[src/rtl/sonar_sequencer.sv]
`default_nettype none
// ============================================================================
// Module      : sonar_sequencer
// Description : HC-SR04 measurement sequencer. Issues trigger pulses, times
//               the synchronised echo with a prescaler so that distance in mm
//               is counted directly (no divider), guards each measurement with
//               an echo timeout and inserts a holdoff before the next trigger.
//               Optional feature macro: SONAR_HOLD_LAST_EN. When it is defined,
//               a timeout keeps the previous dist_mm and in_range.
// Revision    : 1.0 - initial release
// ============================================================================
module sonar_sequencer #(
  parameter int TRIG_CYCLES    = 500,
  parameter int CYCLES_PER_MM  = 291,
  parameter int ECHO_TIMEOUT   = 1250000,
  parameter int HOLDOFF_CYCLES = 3000000,
  parameter int MIN_MM         = 20,
  parameter int MAX_MM         = 4000
) (
  input  logic        clk,
  input  logic        rst_n,
  input  logic        run,
  input  logic        echo,
  output logic        trig,
  output logic [11:0] dist_mm,
  output logic        dist_valid,
  output logic        in_range,
  output logic        timeout,
  output logic        busy
);

  // One phase counter serves TRIG, the echo timeout and HOLDOFF; the phases
  // never overlap, so it is sized for the longest of the three.
  localparam int CNT_MAX_A = (TRIG_CYCLES > ECHO_TIMEOUT) ? TRIG_CYCLES : ECHO_TIMEOUT;
  localparam int CNT_MAX   = (CNT_MAX_A > HOLDOFF_CYCLES) ? CNT_MAX_A : HOLDOFF_CYCLES;
  localparam int CNT_W     = $clog2(CNT_MAX + 1);
  localparam int PS_W      = (CYCLES_PER_MM > 1) ? $clog2(CYCLES_PER_MM) : 1;

  localparam logic [CNT_W-1:0] TRIG_LAST = CNT_W'(TRIG_CYCLES - 1);
  localparam logic [CNT_W-1:0] TO_LAST   = CNT_W'(ECHO_TIMEOUT - 1);
  localparam logic [CNT_W-1:0] HOLD_LAST = CNT_W'(HOLDOFF_CYCLES - 1);
  localparam logic [CNT_W-1:0] CNT_ONE   = CNT_W'(1);
  localparam logic [PS_W-1:0]  PS_LAST   = PS_W'(CYCLES_PER_MM - 1);
  localparam logic [PS_W-1:0]  PS_ONE    = PS_W'(1);

  // The cycle in which the rising edge is detected already has echo high, so
  // it is counted as the first echo cycle: this makes the counted width equal
  // the pin width exactly.
  localparam logic [PS_W-1:0]  PS_RISE   = (CYCLES_PER_MM > 1) ? PS_W'(1) : PS_W'(0);
  localparam logic [11:0]      MM_RISE   = (CYCLES_PER_MM > 1) ? 12'd0 : 12'd1;
  localparam logic [11:0]      MM_SAT    = 12'hFFF;
  localparam logic [11:0]      MIN_V     = 12'(MIN_MM);
  localparam logic [11:0]      MAX_V     = 12'(MAX_MM);

  typedef enum logic [2:0] {
    ST_IDLE      = 3'd0,
    ST_TRIG      = 3'd1,
    ST_WAIT_RISE = 3'd2,
    ST_MEASURE   = 3'd3,
    ST_HOLDOFF   = 3'd4
  } state_t;

  state_t             state_q, state_d;
  logic [CNT_W-1:0]   cnt_q, cnt_d;
  logic [PS_W-1:0]    ps_q, ps_d;
  logic [11:0]        mm_q, mm_d;
  logic [11:0]        dist_q, dist_d;
  logic               trig_q, trig_d;
  logic               busy_q, busy_d;
  logic               valid_q, valid_d;
  logic               in_range_q, in_range_d;
  logic               timeout_q, timeout_d;
  logic               echo_meta_q, echo_s_q, echo_dly_q;
  logic               w_rise, w_fall, w_to_hit, w_to_evt;

  // Two-flop synchroniser for the asynchronous echo pin plus one delay stage
  // (echo_dly_q) used for edge detection.
  always_ff @(posedge clk or negedge rst_n) begin
    if (!rst_n) begin
      echo_meta_q <= 1'b0;
      echo_s_q    <= 1'b0;
      echo_dly_q  <= 1'b0;
    end else begin
      echo_meta_q <= echo;
      echo_s_q    <= echo_meta_q;
      echo_dly_q  <= echo_s_q;
    end
  end

  assign w_rise   = echo_s_q & ~echo_dly_q;
  assign w_fall   = ~echo_s_q & echo_dly_q;
  assign w_to_hit = (cnt_q == TO_LAST);

  // Next-state, counter and result logic for the measurement loop.
  always_comb begin
    state_d    = state_q;
    cnt_d      = cnt_q;
    ps_d       = ps_q;
    mm_d       = mm_q;
    dist_d     = dist_q;
    valid_d    = 1'b0;
    in_range_d = in_range_q;
    timeout_d  = timeout_q;
    w_to_evt   = 1'b0;

    case (state_q)
      ST_IDLE: begin
        cnt_d = '0;
        if (run) state_d = ST_TRIG;
      end

      ST_TRIG: begin
        if (cnt_q == TRIG_LAST) begin
          state_d = ST_WAIT_RISE;
          cnt_d   = '0;
        end else begin
          cnt_d = cnt_q + CNT_ONE;
        end
      end

      ST_WAIT_RISE: begin
        if (w_to_hit) begin
          w_to_evt = 1'b1;
        end else begin
          cnt_d = cnt_q + CNT_ONE;
          if (w_rise) begin
            state_d = ST_MEASURE;
            ps_d    = PS_RISE;
            mm_d    = MM_RISE;
          end
        end
      end

      ST_MEASURE: begin
        // A falling edge coinciding with the timeout still yields a distance.
        if (w_fall) begin
          dist_d     = mm_q;
          in_range_d = (mm_q >= MIN_V) && (mm_q <= MAX_V);
          timeout_d  = 1'b0;
          valid_d    = 1'b1;
          state_d    = ST_HOLDOFF;
          cnt_d      = '0;
        end else if (w_to_hit) begin
          w_to_evt = 1'b1;
        end else begin
          cnt_d = cnt_q + CNT_ONE;
          if (echo_s_q) begin
            if (ps_q == PS_LAST) begin
              ps_d = '0;
              if (mm_q != MM_SAT) mm_d = mm_q + 12'd1;
            end else begin
              ps_d = ps_q + PS_ONE;
            end
          end
        end
      end

      ST_HOLDOFF: begin
        if (cnt_q == HOLD_LAST) begin
          cnt_d   = '0;
          state_d = run ? ST_TRIG : ST_IDLE;
        end else begin
          cnt_d = cnt_q + CNT_ONE;
        end
      end

      default: begin
        state_d = ST_IDLE;
        cnt_d   = '0;
      end
    endcase

    if (w_to_evt) begin
      timeout_d = 1'b1;
      valid_d   = 1'b1;
      state_d   = ST_HOLDOFF;
      cnt_d     = '0;
`ifdef SONAR_HOLD_LAST_EN
      dist_d     = dist_q;
      in_range_d = in_range_q;
`else
      dist_d     = MM_SAT;
      in_range_d = 1'b0;
`endif
    end

    trig_d = (state_d == ST_TRIG);
    busy_d = (state_d != ST_IDLE);
  end

  // State, counters and registered outputs.
  always_ff @(posedge clk or negedge rst_n) begin
    if (!rst_n) begin
      state_q    <= ST_IDLE;
      cnt_q      <= '0;
      ps_q       <= '0;
      mm_q       <= '0;
      dist_q     <= '0;
      trig_q     <= 1'b0;
      busy_q     <= 1'b0;
      valid_q    <= 1'b0;
      in_range_q <= 1'b0;
      timeout_q  <= 1'b0;
    end else begin
      state_q    <= state_d;
      cnt_q      <= cnt_d;
      ps_q       <= ps_d;
      mm_q       <= mm_d;
      dist_q     <= dist_d;
      trig_q     <= trig_d;
      busy_q     <= busy_d;
      valid_q    <= valid_d;
      in_range_q <= in_range_d;
      timeout_q  <= timeout_d;
    end
  end

  assign trig       = trig_q;
  assign dist_mm    = dist_q;
  assign dist_valid = valid_q;
  assign in_range   = in_range_q;
  assign timeout    = timeout_q;
  assign busy       = busy_q;

endmodule
`default_nettype wire

[config.mk]
export PLATFORM = ihp-sg13g2
export DESIGN_NAME = sonar_sequencer
export DESIGN_NICKNAME = d
export VERILOG_FILES = /design/src/rtl/sonar_sequencer.sv
export SDC_FILE = /design/constraint.sdc
export NUM_CORES = 1
export LEC_CHECK = 0
export BUFFER_PORTS_ARGS = -buffer_cell sg13g2_buf_4
export CORE_MARGIN = 25
export CORE_UTILIZATION = 40
export DETAILED_ROUTE_END_ITERATION = 6
export PLACE_DENSITY = 0.69
export REMOVE_ABC_BUFFERS = 1
export SYNTH_ARGS = -nofsm -noshare
export SYNTH_HDL_FRONTEND = slang
export SYNTH_SLANG_ARGS = --single-unit
[constraint.sdc]
create_clock -name clk -period 3 [get_ports clk]
set_clock_uncertainty 0.15 [all_clocks]
set_input_delay 0.45 -clock clk [delete_from_list [all_inputs] [get_ports clk]]
set_output_delay 0.45 -clock clk [all_outputs]
set_load 0.01 [all_outputs]
==> results of run 1 <==
==> path summary, 6_finish.rpt <==
path	end	slack [ns]	cells after the start
min	echo_s_q	0.06	0
max in group asynchronous	ps_q[8]	1.77	4
max	mm_q[1]	1.26	8
min reg2reg	echo_s_q	0.06	0
min in group asynchronous	timeout	0.16	1
max reg2reg	mm_q[1]	1.26	8
==> metal layers <==
layer   up-vias  global-route usage (%)
Metal1     1405                       -
Metal2     1235                    11.9
Metal3       34                    7.17
Metal4        2                       0
Metal5        -                       0
==> metrics by stage <==
step	hold WS (ns)	setup WS (ns)
after detailed placement	0.0533	1.27
after floorplan	0.0336	1.01
final	0.0597	1.26
after global placement	0.0355	1.35
after CTS	0.0429	1.25
after global routing	0.0244	1.10
==> report_power, final <==
| part | total, mW | internal (mW) | switching [mW] |
|---|---|---|---|
| Sequential | 1.18 | 1.18 | 0.00108 |
| Combinational | 0.0173 | 0.00454 | 0.0127 |
| Clock | 0.668 | 0.415 | 0.252 |
| Total | 1.87 | 1.60 | 0.266 |
==> cells in the final DEF, fill, tap and decap left out, drive strengths merged, types with 6 or more instances in the layout <==
cell and instances:
a21o 9, a21oi 16, a22oi 13, and2 15, and4 6, buf 56
dfrbpq 66, inv 48, nand2 20, nand2b 11, nand3 20, nand4 10
nor2 37, nor3 18, nor4 14, o21ai 6, xnor2 16, xor2 13
==> cell usage after synthesis, drive strengths merged <==
master / instances
nand3: 20
a221oi: 3
and3: 5
a21o: 9
inv: 34
o21ai: 6
mux2: 2
or3: 4
xor2: 13
nand3b: 3
nand4: 10
xnor2: 16
buf: 9
nand2: 20
a21oi: 16
and2: 15
dfrbpq: 66
nor2: 37
nor4: 14
a22oi: 13
nor2b: 5
nand2b: 11
or4: 1
and4: 6
nor3: 18
or2: 4
==> kinds of logic after synthesis <==
| logic type | Yosys count | share of synthesized area [%] |
|---|---|---|
| AOI/OAI and AO/OA | 47 | 8.16 |
| and+or+nand+nor | 173 | 26.6 |
| DFF | 66 | 52.9 |
| buffers and inverters | 43 | 4.87 |
| muxes | 2 | 0.594 |
| xor gates and xnor gates | 29 | 6.89 |
==> worst reg2reg max path, stage by stage, from the launching register on <==
cell      delay [ns]
dfrbpq_1        0.20
buf_1           0.13
nand2b_1        0.09
nand3_1         0.11
nand3b_1        0.18
a221oi_1        0.30
buf_1           0.22
and4_1          0.19
a21o_1          0.07
==> state kept, by name, summed over array words and instances (netlist names) <==
| register | cells |
|---|---|
| echo_dly_q | 1 |
| busy | 1 |
| dist_mm | 12 |
| in_range | 1 |
| timeout | 1 |
| dist_valid | 1 |
| ps_q | 9 |
| cnt_q | 22 |
| echo_s_q | 1 |
| echo_meta_q | 1 |
| trig | 1 |
| mm_q | 12 |
| state_q | 3 |
==> cell type report <==
| class | instances | share of cell area [%] |
|---|---|---|
| multi-input combinational | 251 | 37.4 |
| timing repair buffer | 39 | 6.21 |
| clock buffer | 17 | 5.68 |
| sequential | 66 | 46.9 |
| inverter | 34 | 2.68 |
| clock inverter | 14 | 1.11 |
==> results.cfg, run 1 <==
[detailed_routing]
route.metal3.wl_mm = 4.26
wl_per_cell_um = 23.8
drt_wl_total_mm = 10.0
top_layer_used = Metal5
routedLengthmetal2_mm = 5.58
first_pass_iters = 4
first_iter_violations = 114
remaining_drc_errors = 0
via_per_inst = 6.36
metal4WireLength_um = 175
num_vias = 2676
ant_nets = 0

[final_layout]
multi_input_area_mm2 = 0.00258
nNetsFinal = 413
design_area_mm2 = 0.00689
seqCellArea_mm2 = 0.00323
antennaDiodeCount = 0
finalNonFillerCells = 421
final_util_pct = 46.4
area_growth_pct = 12.8
nFillCells = 865
drive_above_1_share_pct = 9.74

[sta]
finalCriticalPeriod_ns = 1.74
maxSlewViolCount = 0
fin_crit_sh_pct = 58.2
setup_violations = 0
rsz0062_at_grt = false
hold_violations = 0
fin_tns_setup_ns = 0
fmax_ghz = 0.573
relSlewSlack_pct = 87.0
tightest_slew_ns = 0.327
drv_fanout = 1

[worst_setup_path]
crit_path_end_kind = flop
r2r_start = state_q[0]
crit_path_frequent_cell = buf_1
critPathMaxFanout = 8
arrival_ns = 1.81
slowest_delay_ns = 0.30
crit_family = simple AND/OR/NAND/NOR gates
path_buf_inv = 2
cp.required_ns = 3.07
startpoint_type = flop
startpoint = state_q[0]
crit_slowest_cell = a221oi_1
crit_type = flop to flop
crit_chain = buf_1 > nand2b_1 > nand3_1 > nand3b_1 > a221oi_1 > buf_1 > and4_1 > a21o_1

[synthesis]
synth_area_leaders = dfrbpq_1, nor2_1, xnor2_1
synth_cell_types = 32
yosysTopAreaCell = dfrbpq_1
synth_seq_cells = 66
yosys_warnings = 1
syn_area_mm2 = 0.00611
syn_inst = 360
ys_seq_area_share_pct = 52.9
synth_top_area_share_pct = 52.9
synth.avg_cell_area_um2 = 17.0

[clock_tree]
post-cts-setup-buffers = 0
path_clk_slew_ns = 0.03
cts_sinks = 66
root_buffer = buf_4
cts_tree = done
clock_latency_ns = 0.33
post_cts_resized = 0
cts_buffers = 17
ctsHoldBuffers = 0
htreeDepth = 4
clockBufferDepth = 2

[worst_hold_path]
hold_path_class = flop to flop
worstHoldStart = echo_meta_q

[global_route]
antenna_found_initial = 0
gr-usage-all-layers_pct = 4.65
grt_max_degree = 17
grt_overflow = 0
grt_pass1_wl_mm = 16.7
grt_pass1_vias = 2795

[placed_design]
dp_hpwl_mm = 7.65
port_buffers = 20
dp_cells = 390
placed_area_mm2 = 0.00643
place.gp.congestion = 0.454

[run_status]
violations = fanout limit
outcome = finished, violations left

[floorplanning]
die_area_mm2 = 0.0301
ios = 21
die_y_um = 174
taps = 0
core_region_area_mm2 = 0.0149
initial_core_util_pct = 41.1
num_rows = 32
die_width_um = 174

[power_and_ir_drop]
pwr_density_cell_mw_per_mm2 = 271
irDropWorstVdd_mv = 6.53
p_leak_nw = 534
power_mw = 1.87

[run]
cap_violations = 0
Power figures use the tool's default switching activity.
==> run 2: changes to the inputs <==
Settings changed: PLACE_DENSITY 0.69 to 0.71.
Clock period 3 ns to 1.6 ns, I/O delays scaled along.
==> results.cfg, run 2 (synthesis gave the netlist of run 1 again) <==
[run_status]
outcome = finished, violations left
violations = fanout limit

[detailed_routing]
routedLengthmetal2_mm = 5.81
first_pass_iters = 4
drt_wl_total_mm = 10.7
via_per_inst = 6.17
ant_nets = 0
first_iter_violations = 181
wl_per_cell_um = 23.2
route.metal3.wl_mm = 4.55
num_vias = 2852
remaining_drc_errors = 0
metal4WireLength_um = 370

[clock_tree]
path_clk_slew_ns = 0.03
htreeDepth = 4
cts_buffers = 17
clock_latency_ns = 0.33
clockBufferDepth = 2
root_buffer = buf_4
cts_tree = done
cts_sinks = 66

[sta]
relSlewSlack_pct = 87.9
tightest_slew_ns = 0.304
setup_violations = 0
rsz0062_at_grt = true
fmax_ghz = 0.649
drv_fanout = 1
maxSlewViolCount = 0
hold_violations = 0
fin_crit_sh_pct = 96.4
finalCriticalPeriod_ns = 1.54

[worst_setup_path]
startpoint = cnt_q[0]
critPathMaxFanout = 5
crit_end = mm_q[6]
crit_type = flop to flop
arrival_ns = 1.60
cp.required_ns = 1.66
r2r_slack_ns = 0.06
startpoint_type = flop
r2r_start = cnt_q[0]
crit_path_end_kind = flop
rr_endpoint = mm_q[6]
rr_worst_depth = 8

[power_and_ir_drop]
irDropWorstVdd_mv = 11.1
seqPwrFrac_pct = 63.0
p_leak_nw = 513
p_comb_share_pct = 1.0
pwr_density_cell_mw_per_mm2 = 479
power_mw = 3.51
p_int_mw = 3.00
swShare_pct = 14.5
pwr-share-clk_pct = 35.9
switchingPower_mw = 0.509

[run]
cap_violations = 0

[floorplanning]
die_width_um = 174
initial_core_util_pct = 41.1
die_area_mm2 = 0.0301
num_rows = 32
die_y_um = 174
core_region_area_mm2 = 0.0149
taps = 0
ios = 21

[final_layout]
final_common_cell = dfrbpq_1
nNetsFinal = 454
layout_common_cells = dfrbpq_1, inv_1, buf_1, nor2_1, buf_4
drive_above_1_share_pct = 14.3
final_util_pct = 49.3
largest_register = cnt_q
nFillCells = 853
largest_reg_flops = 22
area_growth_pct = 19.9
antennaDiodeCount = 0

[global_route]
grt_pass1_vias = 2893
use_metal4_pct = 0.0727
grt_pass1_wl_mm = 17.7
use_metal3_pct = 7.69
top_usage_layer = Metal2
grt_overflow = 0
grt_use_metal2_pct = 12.4
antenna_found_initial = 0
gr-usage-all-layers_pct = 4.91
grt_max_degree = 17

[worst_hold_path]
hold_path_class = flop to flop
worstHoldStart = echo_meta_q

[placed_design]
dp_hpwl_mm = 8.01
place.gp.congestion = 0.466
port_buffers = 20
## run 2: power groups by stage
stage	Clock [mW]	Combinational (mW)	Sequential (mW)
floorplan	0	0.00176	2.23
global placement	0	0.0331	2.23
detailed placement	0	0.0342	2.23
CTS	1.28	0.0375	2.21
global route	1.36	0.0409	2.21
finish	1.26	0.0366	2.21
## run 2: worst min-delay path by stage
stage / slack (ns) / end / cells past startpoint
2_1_floorplan: 0.03 / echo_s_q / 0
3_3_place_gp: 0.04 / echo_s_q / 0
3_5_place_dp: 0.04 / echo_s_q / 0
4_1_cts: 0.05 / echo_s_q / 0
5_1_grt: 0.05 / echo_s_q / 0
6_report: 0.05 / echo_s_q / 0
## run 2: what timing repair did
action | CTS | global route
resized for setup | 1 | 20
endpoints found under the hold margin | 3 | 0
gates cloned | 0 | 0
pin swaps | 1 | 14
setup endpoints to repair | 3 | 34
hold buffers | 2 | 0
setup buffers | 1 | 8
## run 2: cell type report
type                            instances  area [µm²]  area share [%]
Timing Repair Buffer                   80         813            11.1
Inverter                               34         185            2.53
Multi-Input combinational cell        251        2620            35.8
Clock buffer                           17         392            5.35
Clock inverter                         14        76.2            1.04
Sequential cell                        66        3240            44.2
## run 2: metal layers
layer   share of wire, %  up-vias
Metal1                 -     1486
Metal4               3.4        2
Metal5              0.11        -
Metal3                42       82
Metal2                54     1282
## run 2: metrics by stage
stage          worst slack [ns]  instance area, µm²  hold WS (ns)  instances  setup TNS [ns]
5_1_grt                 -0.0145                7320        0.0514        462         -0.0209
6_report                 0.0582                7320        0.0451        462               0
4_1_cts                 0.00720                7200        0.0478        454               0
2_1_floorplan            -0.389                6000        0.0336        351           -3.15
3_5_place_dp            -0.0337                6680        0.0372        420         -0.0542
3_3_place_gp             0.0314                6680        0.0366        420               0
## run 2: worst max-delay path: stages, from the launching register on
cell and delay (ns):
dfrbpq_1 0.23, nand4_1 0.19, nor3_2 0.15, and3_2 0.21, a221oi_1 0.07, buf_2 0.12
buf_2 0.09, a21o_1 0.13, a21oi_1 0.07
